File: src/rtl/traffic_phase_scheduler.sv
// traffic_phase_scheduler
//   Two-road signalised intersection controller with an optional pedestrian
//   walk phase. All phase changes happen on a clock where sec_tick is high.
//   The timer counts seconds spent in the current phase, starting at 1 on entry.
//
// Optional feature macro: TRAFFIC_PED_WALK_EN
//   defined   : ped_req latches a walk request; the WALK phase and walk output are live.
//   undefined : ped_req is ignored, WALK is unreachable, walk is held at 0.
//
// Ports
//   CLK100MHZ   in   system clock
//   CPU_RESETN  in   asynchronous active-low reset
//   sec_tick    in   one-cycle strobe, once per second
//   carA_req    in   vehicle present on road A (level)
//   carB_req    in   vehicle present on road B (level)
//   ped_req     in   pedestrian button (any pulse width)
//   lightA      out  {red,yellow,green} for road A
//   lightB      out  {red,yellow,green} for road B
//   walk        out  pedestrian walk indicator
//   phase       out  current state code
//   timer       out  seconds in current state, saturates at 15
module traffic_phase_scheduler #(
  parameter int MIN_GREEN = 4,
  parameter int MAX_GREEN = 8,
  parameter int YELLOW_T  = 2,
  parameter int ALLRED_T  = 2,
  parameter int WALK_T    = 5
) (
  input  logic       CLK100MHZ,
  input  logic       CPU_RESETN,
  input  logic       sec_tick,
  input  logic       carA_req,
  input  logic       carB_req,
  input  logic       ped_req,
  output logic [2:0] lightA,
  output logic [2:0] lightB,
  output logic       walk,
  output logic [2:0] phase,
  output logic [3:0] timer
);

  typedef enum logic [2:0] {
    GREEN_A  = 3'd0,
    YELLOW_A = 3'd1,
    RED_A    = 3'd2,
    GREEN_B  = 3'd3,
    YELLOW_B = 3'd4,
    RED_B    = 3'd5,
    WALK     = 3'd6,
    BAD      = 3'd7
  } state_t;

  localparam logic [3:0] MIN_G  = 4'(MIN_GREEN);
  localparam logic [3:0] MAX_G  = 4'(MAX_GREEN);
  localparam logic [3:0] YEL_L  = 4'(YELLOW_T);
  localparam logic [3:0] RED_L  = 4'(ALLRED_T);
  localparam logic [3:0] WALK_L = 4'(WALK_T);

  localparam logic [2:0] LIGHT_RED = 3'b100;
  localparam logic [2:0] LIGHT_YEL = 3'b010;
  localparam logic [2:0] LIGHT_GRN = 3'b001;

  state_t     state_reg, state_next;
  logic [3:0] timer_reg, timer_next;
  logic       pend_a_reg, pend_a_next;
  logic       pend_b_reg, pend_b_next;
  logic       pend_p_reg;
  logic       ret_b_reg, ret_b_next;   // 1: WALK returns to GREEN_B, 0: to GREEN_A
  logic       entry;
  logic       green_a_done, green_b_done;
  logic [2:0] light_a_next, light_b_next;

  // A green may only end when the other side (or a pedestrian) is waiting,
  // then either at max green or, after min green, once its own traffic is gone.
  assign green_a_done = (pend_b_reg | pend_p_reg) &&
                        ((timer_reg >= MAX_G) || ((timer_reg >= MIN_G) && !carA_req));
  assign green_b_done = (pend_a_reg | pend_p_reg) &&
                        ((timer_reg >= MAX_G) || ((timer_reg >= MIN_G) && !carB_req));

  always_comb begin
    state_next = state_reg;
    ret_b_next = ret_b_reg;
    case (state_reg)
      GREEN_A:  if (sec_tick && green_a_done) state_next = YELLOW_A;
      YELLOW_A: if (sec_tick && timer_reg >= YEL_L) state_next = RED_A;
      RED_A:    if (sec_tick && timer_reg >= RED_L) begin
                  if (pend_p_reg) begin
                    state_next = WALK;
                    ret_b_next = 1'b1;
                  end else begin
                    state_next = GREEN_B;
                  end
                end
      GREEN_B:  if (sec_tick && green_b_done) state_next = YELLOW_B;
      YELLOW_B: if (sec_tick && timer_reg >= YEL_L) state_next = RED_B;
      RED_B:    if (sec_tick && timer_reg >= RED_L) begin
                  if (pend_p_reg) begin
                    state_next = WALK;
                    ret_b_next = 1'b0;
                  end else begin
                    state_next = GREEN_A;
                  end
                end
`ifdef TRAFFIC_PED_WALK_EN
      WALK:     if (sec_tick && timer_reg >= WALK_L) state_next = ret_b_reg ? GREEN_B : GREEN_A;
`endif
      // Undefined codes recover to RED_B immediately, without waiting for a tick.
      default:  state_next = RED_B;
    endcase
  end

  // Entry is any change of state; the timer restarts at 1 and the request
  // latch served by the new phase is dropped (clear beats a simultaneous set).
  assign entry = (state_next != state_reg);

  always_comb begin
    timer_next = timer_reg;
    if (entry) begin
      timer_next = 4'd1;
    end else if (sec_tick && timer_reg != 4'd15) begin
      timer_next = timer_reg + 4'd1;
    end
  end

  assign pend_a_next = (entry && state_next == GREEN_A) ? 1'b0 : (pend_a_reg | carA_req);
  assign pend_b_next = (entry && state_next == GREEN_B) ? 1'b0 : (pend_b_reg | carB_req);

  always_comb begin
    light_a_next = LIGHT_RED;
    light_b_next = LIGHT_RED;
    if (state_next == GREEN_A)  light_a_next = LIGHT_GRN;
    if (state_next == YELLOW_A) light_a_next = LIGHT_YEL;
    if (state_next == GREEN_B)  light_b_next = LIGHT_GRN;
    if (state_next == YELLOW_B) light_b_next = LIGHT_YEL;
  end

  // Lights are registered from the next state so they change on the same
  // edge as the state register.
  always_ff @(posedge CLK100MHZ or negedge CPU_RESETN) begin
    if (!CPU_RESETN) begin
      state_reg  <= RED_B;
      timer_reg  <= 4'd1;
      pend_a_reg <= 1'b0;
      pend_b_reg <= 1'b0;
      ret_b_reg  <= 1'b0;
      lightA     <= LIGHT_RED;
      lightB     <= LIGHT_RED;
`ifdef TRAFFIC_PED_WALK_EN
      pend_p_reg <= 1'b0;
      walk       <= 1'b0;
`endif
    end else begin
      state_reg  <= state_next;
      timer_reg  <= timer_next;
      pend_a_reg <= pend_a_next;
      pend_b_reg <= pend_b_next;
      ret_b_reg  <= ret_b_next;
      lightA     <= light_a_next;
      lightB     <= light_b_next;
`ifdef TRAFFIC_PED_WALK_EN
      pend_p_reg <= (entry && state_next == WALK) ? 1'b0 : (pend_p_reg | ped_req);
      walk       <= (state_next == WALK);
`endif
    end
  end

`ifndef TRAFFIC_PED_WALK_EN
  logic unused_ped;
  assign pend_p_reg = 1'b0;
  assign walk       = 1'b0;
  assign unused_ped = ped_req ^ ret_b_reg;
`endif

  assign phase = state_reg;
  assign timer = timer_reg;

endmodule

File: config.mk
export PLATFORM = ihp-sg13g2
export DESIGN_NAME = traffic_phase_scheduler
export DESIGN_NICKNAME = d
export VERILOG_FILES = /design/src/rtl/traffic_phase_scheduler.sv
export SDC_FILE = /design/constraint.sdc
export NUM_CORES = 1
export LEC_CHECK = 0
export ABC_AREA = 1
export BUFFER_PORTS_ARGS = -buffer_cell sg13g2_buf_2
export CAP_MARGIN = 15
export CORE_AREA = 20 20 83 86
export DETAILED_ROUTE_END_ITERATION = 16
export DIE_AREA = 0 0 103 106
export PLACE_DENSITY = 0.69
export SYNTH_ARGS = -nofsm -noshare
export SYNTH_HDL_FRONTEND = slang
export SYNTH_SLANG_ARGS = --single-unit
File: constraint.sdc
create_clock -name CLK100MHZ -period 1.05 [get_ports CLK100MHZ]
set_input_delay 0.21 -clock CLK100MHZ [delete_from_list [all_inputs] [get_ports CLK100MHZ]]
set_output_delay 0.21 -clock CLK100MHZ [all_outputs]
set_load 0.03 [all_outputs]
# --- Word level (Yosys, flattened, before mapping) ---
# Cells that the tools add are included.
word_totals:
  input_bits: 6
  out_inout_bits: 14
  register_bits: 15
op_classes:
  n_reduce_logical: 17
  n_mux: 15
  eq_ne: 10
  add_sub_neg: 1
  bitwise_logic: 2
  n_lt_le_gt_ge: 3
op_table:
  columns: ["op", "count"]
  rows:
  - ["$mux 3", 10]
  - ["$pmux 3 s6", 1]
  - ["$logic_and 1x1->1", 10]
  - ["$eq 3x2->1 const B", 3]
  - ["$eq 3x3->1 const B", 3]
  - ["$mux 4", 2]
  - ["$eq 3x1->1 const B", 2]
  - ["$logic_not 3->1", 2]
  - ["$add 4x1->4 const B", 1]
  - ["$ge 4x2->1 const B", 1]
  - ["$ge 4x3->1 const B", 1]
  - ["$ge 4x4->1 const B", 1]
  - ["$ne 4x4->1 const B", 1]
  - ["$ne 3x3->1", 1]
  - ["$logic_not 1->1", 2]
  - ["$logic_or 1x1->1", 2]
  - ["$mux 1", 2]
  - ["$or 1x1->1", 2]
  - ["$reduce_bool 2->1", 1]

# --- Depth between registers and ports, before layout ---
# Gate-level depths: netlist (run 1).
logic_depth:
  word_depth: 10
  ltp_mapped: 11

# --- Least setup slack after synthesis (run 1) ---
# Ideal clock, no wire load.
synth_timing:
  path_type: "reg2reg"
  startpoint: "register timer_reg[2], in the netlist timer[2]"
  endpoint: "register timer_reg[0], in the netlist timer[0]"
  required_ns: 0.924
  arrival_time_ns: 0.910
  slack_ns: 0.015
  period_less_slack_ns: 1.035
  path_stages_with_launch: 11
  cell_sequence: "dfrbpq_1 nor2_2 nand2_2 nand2_1 nand2_1 nand2_2 nor2_2 nand2_2 nand2_2 nand3_1 nor2b_1"
synth_via:
  elab_chain_cells: 9
  elab_cells_between_ends: 24
synth_lines:
  columns: ["item", "line_no", "rtl"]
  rows:
  - ["start, declared", "64", "logic [3:0] timer_reg, timer_next;"]
  - ["start signal, assigned", "154", "timer_reg <= timer_next;"]
  - ["$ge 4x3->1", "76, 78", null]
  - ["$logic_and 1x1->1, on equally long branches", "78, 76", null]
  - ["$logic_or 1x1->1, on equally long branches", "78, 76", null]
  - ["$logic_and 1x1->1, on equally long branches", "77, 75", null]
  - ["$logic_and 1x1->1, on equally long branches", "94, 84", null]
  - ["$mux 3, on equally long branches", "94, 84", null]
  - ["$pmux 3 s6", "83", "case (state_reg)"]
  - ["$ne 3x3->1", "114", "assign entry = (state_next != state_reg);"]
  - ["$mux 4 or $reduce_bool 2->1 (tied branches)", null, null]
# Parallel ways exist; a longest one is shown, timed or not.
# A chain may end at the register's enable or synchronous reset.

# --- Worst setup path in the final report (run 1) ---
layout_timing:
  startpoint: "register timer_reg[3], in the netlist timer[3]"
  endpoint: "register timer_reg[0], in the netlist timer[0]"
# Same word-level chain as after synthesis.

==> results.toml, run 1 <==
[critical_path]
critPathArrivalTime_ns = 1.20
r2r_cells = 10
critPathKind = "reg2reg"
crit_path_max_fanout = 4
cp-end-kind = "register"
cp-start-kind = "register"
crit_required_ns = 1.12

[grt]
antenna_found_initial = 0
grt_pass1_wl_um = 4608
grt_usage_pct = 4.007
grt_overflow = 0
first_global_vias = 781
grt_max_degree = 9

[cells_and_area]
largest_register_ffs = 4
insertedDiodeCount = 0
fin_nets = 154
layout_common_cells = "buf_1, buf_2, inv_1"
layout_commonest_cell = "buf_1"
drive_above_1_share_pct = 33.33
area_growth_pct = 31.45

[timing]
rsz0062_at_grt = "true"
hold_viol = 0
finalMaxSlewViolations = 0
setup_violations = 7
worst_pin_slew_ns = 0.1627
setup_tns_ns = -0.3253
timing.final.crit_share_pct = 107.0
post-route-min-period_ns = 1.124
fanout_violations = 0
setup_ws_ns = -0.07388
hold_ws_ns = 0.2222
max_freq_mhz = 889.8
finClkSkew_ns = 0.009185
slew_headroom_pct = 93.51

[floorplanning]
start_util_pct = 37.45
coreArea_mm2 = 0.003774
fp-row-count = 16
dieArea_mm2 = 0.01092
num_tap_cells = 0
pin_count = 20
die_y_um = 106
die_w_um = 103

[synthesis]
syn-num-nets = 101
synthCells = 95
ys_warn_count = 1
synth_seq_area_share_pct = 51.99
synthFlopType = "dfrbpq_1"
synthDistinctLibCells = 20
syn_area_mm2 = 0.001413
synth_area_per_cell_um2 = 14.88
synth_seq_cells = 15

[pwr]
powerDensity_mw_per_mm2 = 1313
max-vdd-ir-drop_v = 0.01587
power_w = 0.002439
power.leakage_nw = 130.5

[placed_design]
gp_congestion = 0.4724
place_hpwl_um = 2128
post-place-ws_ns = -0.1356
portBuffers = 17

[min_path]
holdPathStages = 3
worstHoldPathType = "in2reg"

[drt]
wl_per_cell_um = 19.07
drc = 0
drt_wl_total_um = 2803
via_count = 723
wl_metal2_um = 1698
wl_metal4_um = 91
drt_first_pass_iters = 4
vias_per_cell = 4.918
drt-initial-drc-count = 55
ant_nets = 0
wl_metal3_um = 1013
highest_layer = "Metal4"

[status]
status = "finished with violations"
failed_checks = "negative setup slack"

[clock_network]
cts_tree = "done"
cts_buffer_depth = 2
cts_sinks = 15
cts_max_level = 2
numCtsBuffers = 5
clkLatencyLatePin_ns = 0.18
cts.clk_slew.worst_paths_ns = 0.06
clockRootBuffer = "buf_2"

[flow_run]
maxCapViolCount = 0
-- logic make-up after synthesis --
group	Yosys count	synth area share [%]
AND/OR/NAND/NOR	53	32.99
buffers and inverters	19	8.729
flip-flops	15	51.99
AO/OA/AOI/OAI	5	3.720
XOR/XNOR	2	2.054
other	1	0.5135
-- metrics by stage --
step,utilization (%),instance area (µm²),std cells
3_5_place_dp,45.63,1722,135
4_1_cts,48.03,1813,144
5_1_grt,49.23,1858,147
3_3_place_gp,45.63,1722,135
2_1_floorplan,-,1413,95
6_report,49.23,1858,147
-- power breakdown --
| group | internal (W) | switching, W |
|---|---|---|
| clock | 0.0000969 | 0.000128 |
| sequential | 0.00105 | 0.0000623 |
| combinational | 0.000461 | 0.000641 |
| total | 0.00161 | 0.000832 |
-- critical path, cell delays in order (launching register included) --
cell and delay (ns):
dfrbpq_2 0.21, nor2_2 0.10, nand2_2 0.08, nand3_1 0.09, nand2_2 0.08, nor2_2 0.09, buf_1 0.09, nand3_1 0.07
nand3_1 0.06, buf_4 0.11, nor2b_2 0.03
-- synthesized netlist by cell type, types with 2 or more instances --
master    instances  share of area, %
nor2b_1           7               4.5
dfrbpq_1         15                52
nand2b_1          4               2.6
inv_1            17               6.5
nand3_1           7               4.5
o21ai_1           2               1.3
nand2_2           8               6.2
nor2_2            3               2.3
nand2_1          10               5.1
nor2_1           11               5.6
nor3_1            2               1.3
-- worst paths after layout --
path	from	to	slack, ns
setup / recovery	timer[3]	timer[0]	-0.07
hold / removal	carB_req	pend_b_reg	0.22
setup reg to reg	timer[3]	timer[0]	-0.07
hold reg to reg	pend_b_reg	pend_b_reg	0.31
max in group asynchronous	CPU_RESETN	lightB[2]	0.56
min in group asynchronous	CPU_RESETN	timer[2]	0.28
-- cell type report --
cell class | instances | area, µm²
inverter | 17 | 92.53
clock inverter | 1 | 5.443
clock buffer | 5 | 45.36
multi-input combinational | 60 | 573.4
sequential | 15 | 743.9
timing repair buffer | 48 | 390.1
fill | 229 | 1916
tie | 1 | 7.258
-- what timing repair did --
item / 4_1_cts / 5_1_grt
cloned: 0 / 0
endpoints found under the setup margin: 8 / 8
pin swaps: 6 / 6
setup buffers: 3 / 3
resized for setup: 5 / 7
hold buffers: 0 / 0
endpoints found under the hold margin: 0 / 0
-- routing by layer --
metal / GRT usage (%) / up-vias
Metal1: - / 401
Metal2: 11.63 / 306
Metal3: 5.365 / 16
Metal4: 0 / 0
Metal5: 0 / -
Power figures use the tool's default switching activity.
==> inputs of run 2 (changes only) <==
Settings changed: SKIP_CTS_REPAIR_TIMING set to 1.
==> results.toml, run 2 (synthesis gave the netlist of run 1 again) <==
[floorplanning]
pin_count = 20
die_w_um = 103
die_y_um = 106
coreArea_mm2 = 0.003774
fp-row-count = 16
start_util_pct = 37.45
num_tap_cells = 0
dieArea_mm2 = 0.01092

[clock_network]
cts_buffer_depth = 2
clockRootBuffer = "buf_2"
cts_sinks = 15
cts.clk_slew.worst_paths_ns = 0.05
cts_tree = "done"
cts_max_level = 2
clkLatencyLatePin_ns = 0.18
numCtsBuffers = 5

[critical_path]
critPathKind = "reg2reg"
cp-start-kind = "register"
crit_required_ns = 1.12
crit_path_max_fanout = 4
critPathArrivalTime_ns = 1.15
cp-end-kind = "register"

[grt]
first_global_vias = 760
grt_max_degree = 9
grt_pass1_wl_um = 4449
grt_usage_pct = 3.872
antenna_found_initial = 0
grt_overflow = 0

[pwr]
cell_internal_pwr_w = 0.001580
p_clk_share_pct = 9.6
power.leakage_nw = 132.1
comb_power_share_pct = 43.6
switching_share_pct = 33.36
p_sw_w = 0.0007911
seq_power_share_pct = 46.8
max-vdd-ir-drop_v = 0.01335
powerDensity_mw_per_mm2 = 1307

[cells_and_area]
largest_register_ffs = 4
finish.instance_area_mm2 = 0.001814
layout_common_cells = "buf_2, buf_1, inv_1"
area_growth_pct = 28.37
fin_nets = 150
drive_above_1_share_pct = 31.47
insertedDiodeCount = 0

[drt]
highest_layer = "Metal4"
wl_metal4_um = 49
ant_nets = 0
wl_metal2_um = 1583
drt-initial-drc-count = 43
via_count = 694
drt_wl_total_um = 2634
wl_per_cell_um = 18.42
wl_metal3_um = 1001
drt_first_pass_iters = 4
drc = 0
vias_per_cell = 4.853

[timing]
max_freq_mhz = 925.5
setup_violations = 7
post-route-min-period_ns = 1.081
setup_ws_ns = -0.03053
hold_viol = 0
timing.final.crit_share_pct = 102.9
finClkSkew_ns = 0.008061
rsz0062_at_grt = "true"
worst_pin_slew_ns = 0.1623
finalMaxSlewViolations = 0
fanout_violations = 0
slew_headroom_pct = 93.53

[placed_design]
gp_congestion = 0.4724
place_hpwl_um = 2128
portBuffers = 17
dpl-instance-area_mm2 = 0.001722
post-place-ws_ns = -0.1356

[flow_run]
maxCapViolCount = 0

[status]
failed_checks = "negative setup slack"
status = "finished with violations"

[min_path]
worstHoldPathType = "in2reg"
[run 2: changes by cell type in the layout (fill, tap and decap cells not counted)]
cell / change
buf_1: -4
nand2_1: +2
nand2_2: -2
nor2_1: +2
nor2_2: -2
[run 2: through the flow]
stage / hold WS [ns] / instances / TNS [ns] / power [W] / util [%]
floorplan: 0.2739 / 95 / 0 / 0.001697 / -
finish: 0.2190 / 143 / -0.1273 / 0.002371 / 48.08
CTS: 0.2052 / 141 / -0.6114 / 0.002307 / 46.97
global placement: 0.2946 / 135 / -0.2254 / 0.002045 / 45.63
global route: 0.2335 / 143 / -1.006 / 0.002537 / 48.08
detailed placement: 0.3001 / 135 / -0.6034 / 0.002074 / 45.63
[run 2: path summary, 6_finish.rpt]
path / startpoint / to / slack [ns] / cells past startpoint
hold reg to reg: pend_b_reg / pend_b_reg / 0.31 / 2
min in group asynchronous: CPU_RESETN / timer[2] / 0.28 / 1
setup reg to reg: timer[3] / timer[2] / -0.03 / 10
max in group asynchronous: CPU_RESETN / lightA[1] / 0.57 / 2
hold / removal: carB_req / pend_b_reg / 0.22 / 3
setup / recovery: timer[3] / timer[2] / -0.03 / 10
[run 2: power by group through the flow]
stage	clock network, W	registers [W]	logic (W)
5_1_grt	0.000256	0.00112	0.00116
2_1_floorplan	0	0.00120	0.000495
4_1_cts	0.000238	0.00110	0.000970
3_5_place_dp	0	0.00111	0.000964
6_report	0.000227	0.00111	0.00103
3_3_place_gp	0	0.00110	0.000941
[run 2: routing by layer]
| metal | GRT usage (%) | vias to the layer above |
|---|---|---|
| Metal4 | 0 | 0 |
| Metal1 | - | 392 |
| Metal5 | 0 | - |
| Metal2 | 11.08 | 290 |
| Metal3 | 5.300 | 12 |
[run 2: critical path: stages (launching register included)]
cell and delay [ns]:
dfrbpq_2 0.21, nor2_2 0.09, nand2_2 0.09, nand3_1 0.09, nand2_2 0.07, nor2_2 0.08, nand2_2 0.07, nand2_2 0.04
nand3_1 0.08, buf_4 0.10, nor2b_1 0.05
[run 2: final cells by class]
type                            instances  area [µm²]
Clock buffer                            5       45.36
Timing Repair Buffer                   44       361.1
Inverter                               17       92.53
Clock inverter                          1       5.443
Sequential cell                        15       743.9
Fill cell                             233        1960
Tie cell                                1       7.258
Multi-Input combinational cell         60       558.8
==> inputs of run 3 (changes only) <==
Settings changed: CORE_AREA 20 20 83 86 to 18 18 81 84, CTS_CLUSTER_DIAMETER set to 40, DIE_AREA 0 0 103 106 to 0 0 99 102.
==> results.toml, run 3 (synthesis gave the netlist of run 1 again) <==
[pwr]
power.leakage_nw = 138.8
switching_share_pct = 33.63
p_sw_w = 0.0008051
powerDensity_mw_per_mm2 = 1277
comb_power_share_pct = 44.6
seq_power_share_pct = 46.1
cell_internal_pwr_w = 0.001589
p_clk_share_pct = 9.3
max-vdd-ir-drop_v = 0.005700

[clock_network]
numCtsBuffers = 5
cts_max_level = 2
clockRootBuffer = "buf_2"
cts_tree = "done"
cts.clk_slew.worst_paths_ns = 0.05
clkLatencyLatePin_ns = 0.18
cts_buffer_depth = 2
cts_sinks = 15

[grt]
grt_pass1_wl_um = 4492
grt_max_degree = 9
antenna_found_initial = 0
grt_overflow = 0
grt_usage_pct = 4.287
first_global_vias = 765

[floorplanning]
start_util_pct = 35.25
die_w_um = 99
die_y_um = 102
coreArea_mm2 = 0.004010
num_tap_cells = 0
pin_count = 20
dieArea_mm2 = 0.01010
fp-row-count = 17

[critical_path]
r2r_slack_ns = -0.04
cp-start-kind = "register"
crit_required_ns = 1.11
crit_path_max_fanout = 4
critPathArrivalTime_ns = 1.15
critPathKind = "reg2reg"
r2r_cells = 11
path_common_cell = "nand2_2"
crit_path_max_incr_delay_ns = 0.21
r2r-end = "timer[1]"
crit_chain = "nor2_2, buf_1, nor2_2, nand2_2, nand2_2, nand2_2, nor2_2, nand2_2, nand2_2, nand3_1, nor2b_1"
cp-end-kind = "register"
slowest_stage = "dfrbpq_2"
r2r_start = "timer[3]"

[drt]
drt_first_pass_iters = 4
vias_per_cell = 4.841
wl_per_cell_um = 17.78
ant_nets = 0
wl_metal4_um = 11
wl_metal2_um = 1708
drt_wl_total_um = 2685
drt-initial-drc-count = 65
wl_metal3_um = 965
via_count = 731
drc = 0

[status]
status = "finished with violations"
failed_checks = "negative setup slack"

[cells_and_area]
final_core_util_pct = 46.74
insertedDiodeCount = 0
drive_above_1_share_pct = 29.14
fin_nets = 158
fin_cells = 151
fill_cells = 269
layout_common_cells = "buf_1, buf_2, inv_1"
layout_commonest_cell = "buf_1"
largest_register_ffs = 4
area_growth_pct = 32.61

[timing]
fanout_violations = 0
finClkSkew_ns = 0.007257
worst_pin_slew_ns = 0.1725
finalMaxSlewViolations = 0
setup_ws_ns = -0.04339
rsz0062_at_grt = "true"
slew_headroom_pct = 93.12
max_freq_mhz = 914.6
hold_viol = 0
setup_violations = 8
post-route-min-period_ns = 1.093
timing.final.crit_share_pct = 104.1

[placed_design]
portBuffers = 17
dp_cells = 138
place_hpwl_um = 2214
gp_congestion = 0.4393

[min_path]
min_to = "pend_b_reg"
holdPathStages = 3
hold_start = "carB_req"
worstHoldPathType = "in2reg"

[flow_run]
maxCapViolCount = 0
run 3: cell count changes in the layout (fill, tap and decap cells not counted):
cell | previous run | this run
nor2_2 | 3 | 5
buf_1 | 24 | 33
nor2b_2 | 2 | 0
dfrbpq_1 | 10 | 12
nor2b_1 | 5 | 7
buf_2 | 24 | 23
nand2_2 | 9 | 11
nor2_1 | 11 | 9
dfrbpq_2 | 5 | 3
nand2_1 | 9 | 7
run 3: final cells by class:
| type | count | area (µm²) | share of cell area [%] |
|---|---|---|---|
| flip-flops and latches | 15 | 740.3 | 39.50 |
| repair buffers | 52 | 417.3 | 22.27 |
| tie cells | 1 | 7.258 | 0.3872 |
| multi-input cells | 60 | 566.1 | 30.20 |
| clock inverters | 1 | 5.443 | 0.2904 |
| inverters | 17 | 92.53 | 4.937 |
| clock buffers | 5 | 45.36 | 2.420 |
run 3: layer usage:
layer   vias up  part of all wire (%)  global-route usage, %
Metal1      410                     -                      -
Metal2      315                    64                  11.94
Metal3        6                    36                  5.834
Metal4        0                  0.41                      0
Metal5        -                     0                      0
run 3: worst max-delay path by stage:
| stage | from | endpoint | slack (ns) |
|---|---|---|---|
| after global routing | timer[3] | timer[1] | -0.15 |
| after floorplan | timer[2] | timer[0] | 0.01 |
| after detailed placement | phase[2] | timer[1] | -0.12 |
| after CTS | phase[2] | timer[1] | -0.14 |
| after global placement | sec_tick | timer[0] | -0.06 |
| final | timer[3] | timer[1] | -0.04 |
run 3: power by group through the flow:
stage / clock network (W) / registers (W) / logic (W)
5_1_grt: 0.000262 / 0.00111 / 0.00118
3_3_place_gp: 0 / 0.00110 / 0.000948
4_1_cts: 0.000229 / 0.00110 / 0.000981
2_1_floorplan: 0 / 0.00120 / 0.000495
6_report: 0.000223 / 0.00110 / 0.00107
3_5_place_dp: 0 / 0.00111 / 0.000976
run 3: critical path, delay by kind of cell, from the launching register on:
family / cells / cell delay, ns
AND/OR/NAND/NOR: 10 / 0.68
flip-flops: 1 / 0.21
buffers and inverters: 1 / 0.08
run 3: through the flow:
step | area [µm²] | total power (W) | worst slack [ns] | TNS (ns) | hold slack, ns
global route | 1874 | 0.002560 | -0.1515 | -1.101 | 0.2108
global placement | 1742 | 0.002052 | -0.06358 | -0.3115 | 0.2904
CTS | 1793 | 0.002310 | -0.1373 | -0.6340 | 0.2064
detailed placement | 1742 | 0.002088 | -0.1244 | -0.6654 | 0.2891
floorplan | 1413 | 0.001697 | 0.01465 | 0 | 0.2739
finish | 1874 | 0.002394 | -0.04339 | -0.2813 | 0.2171
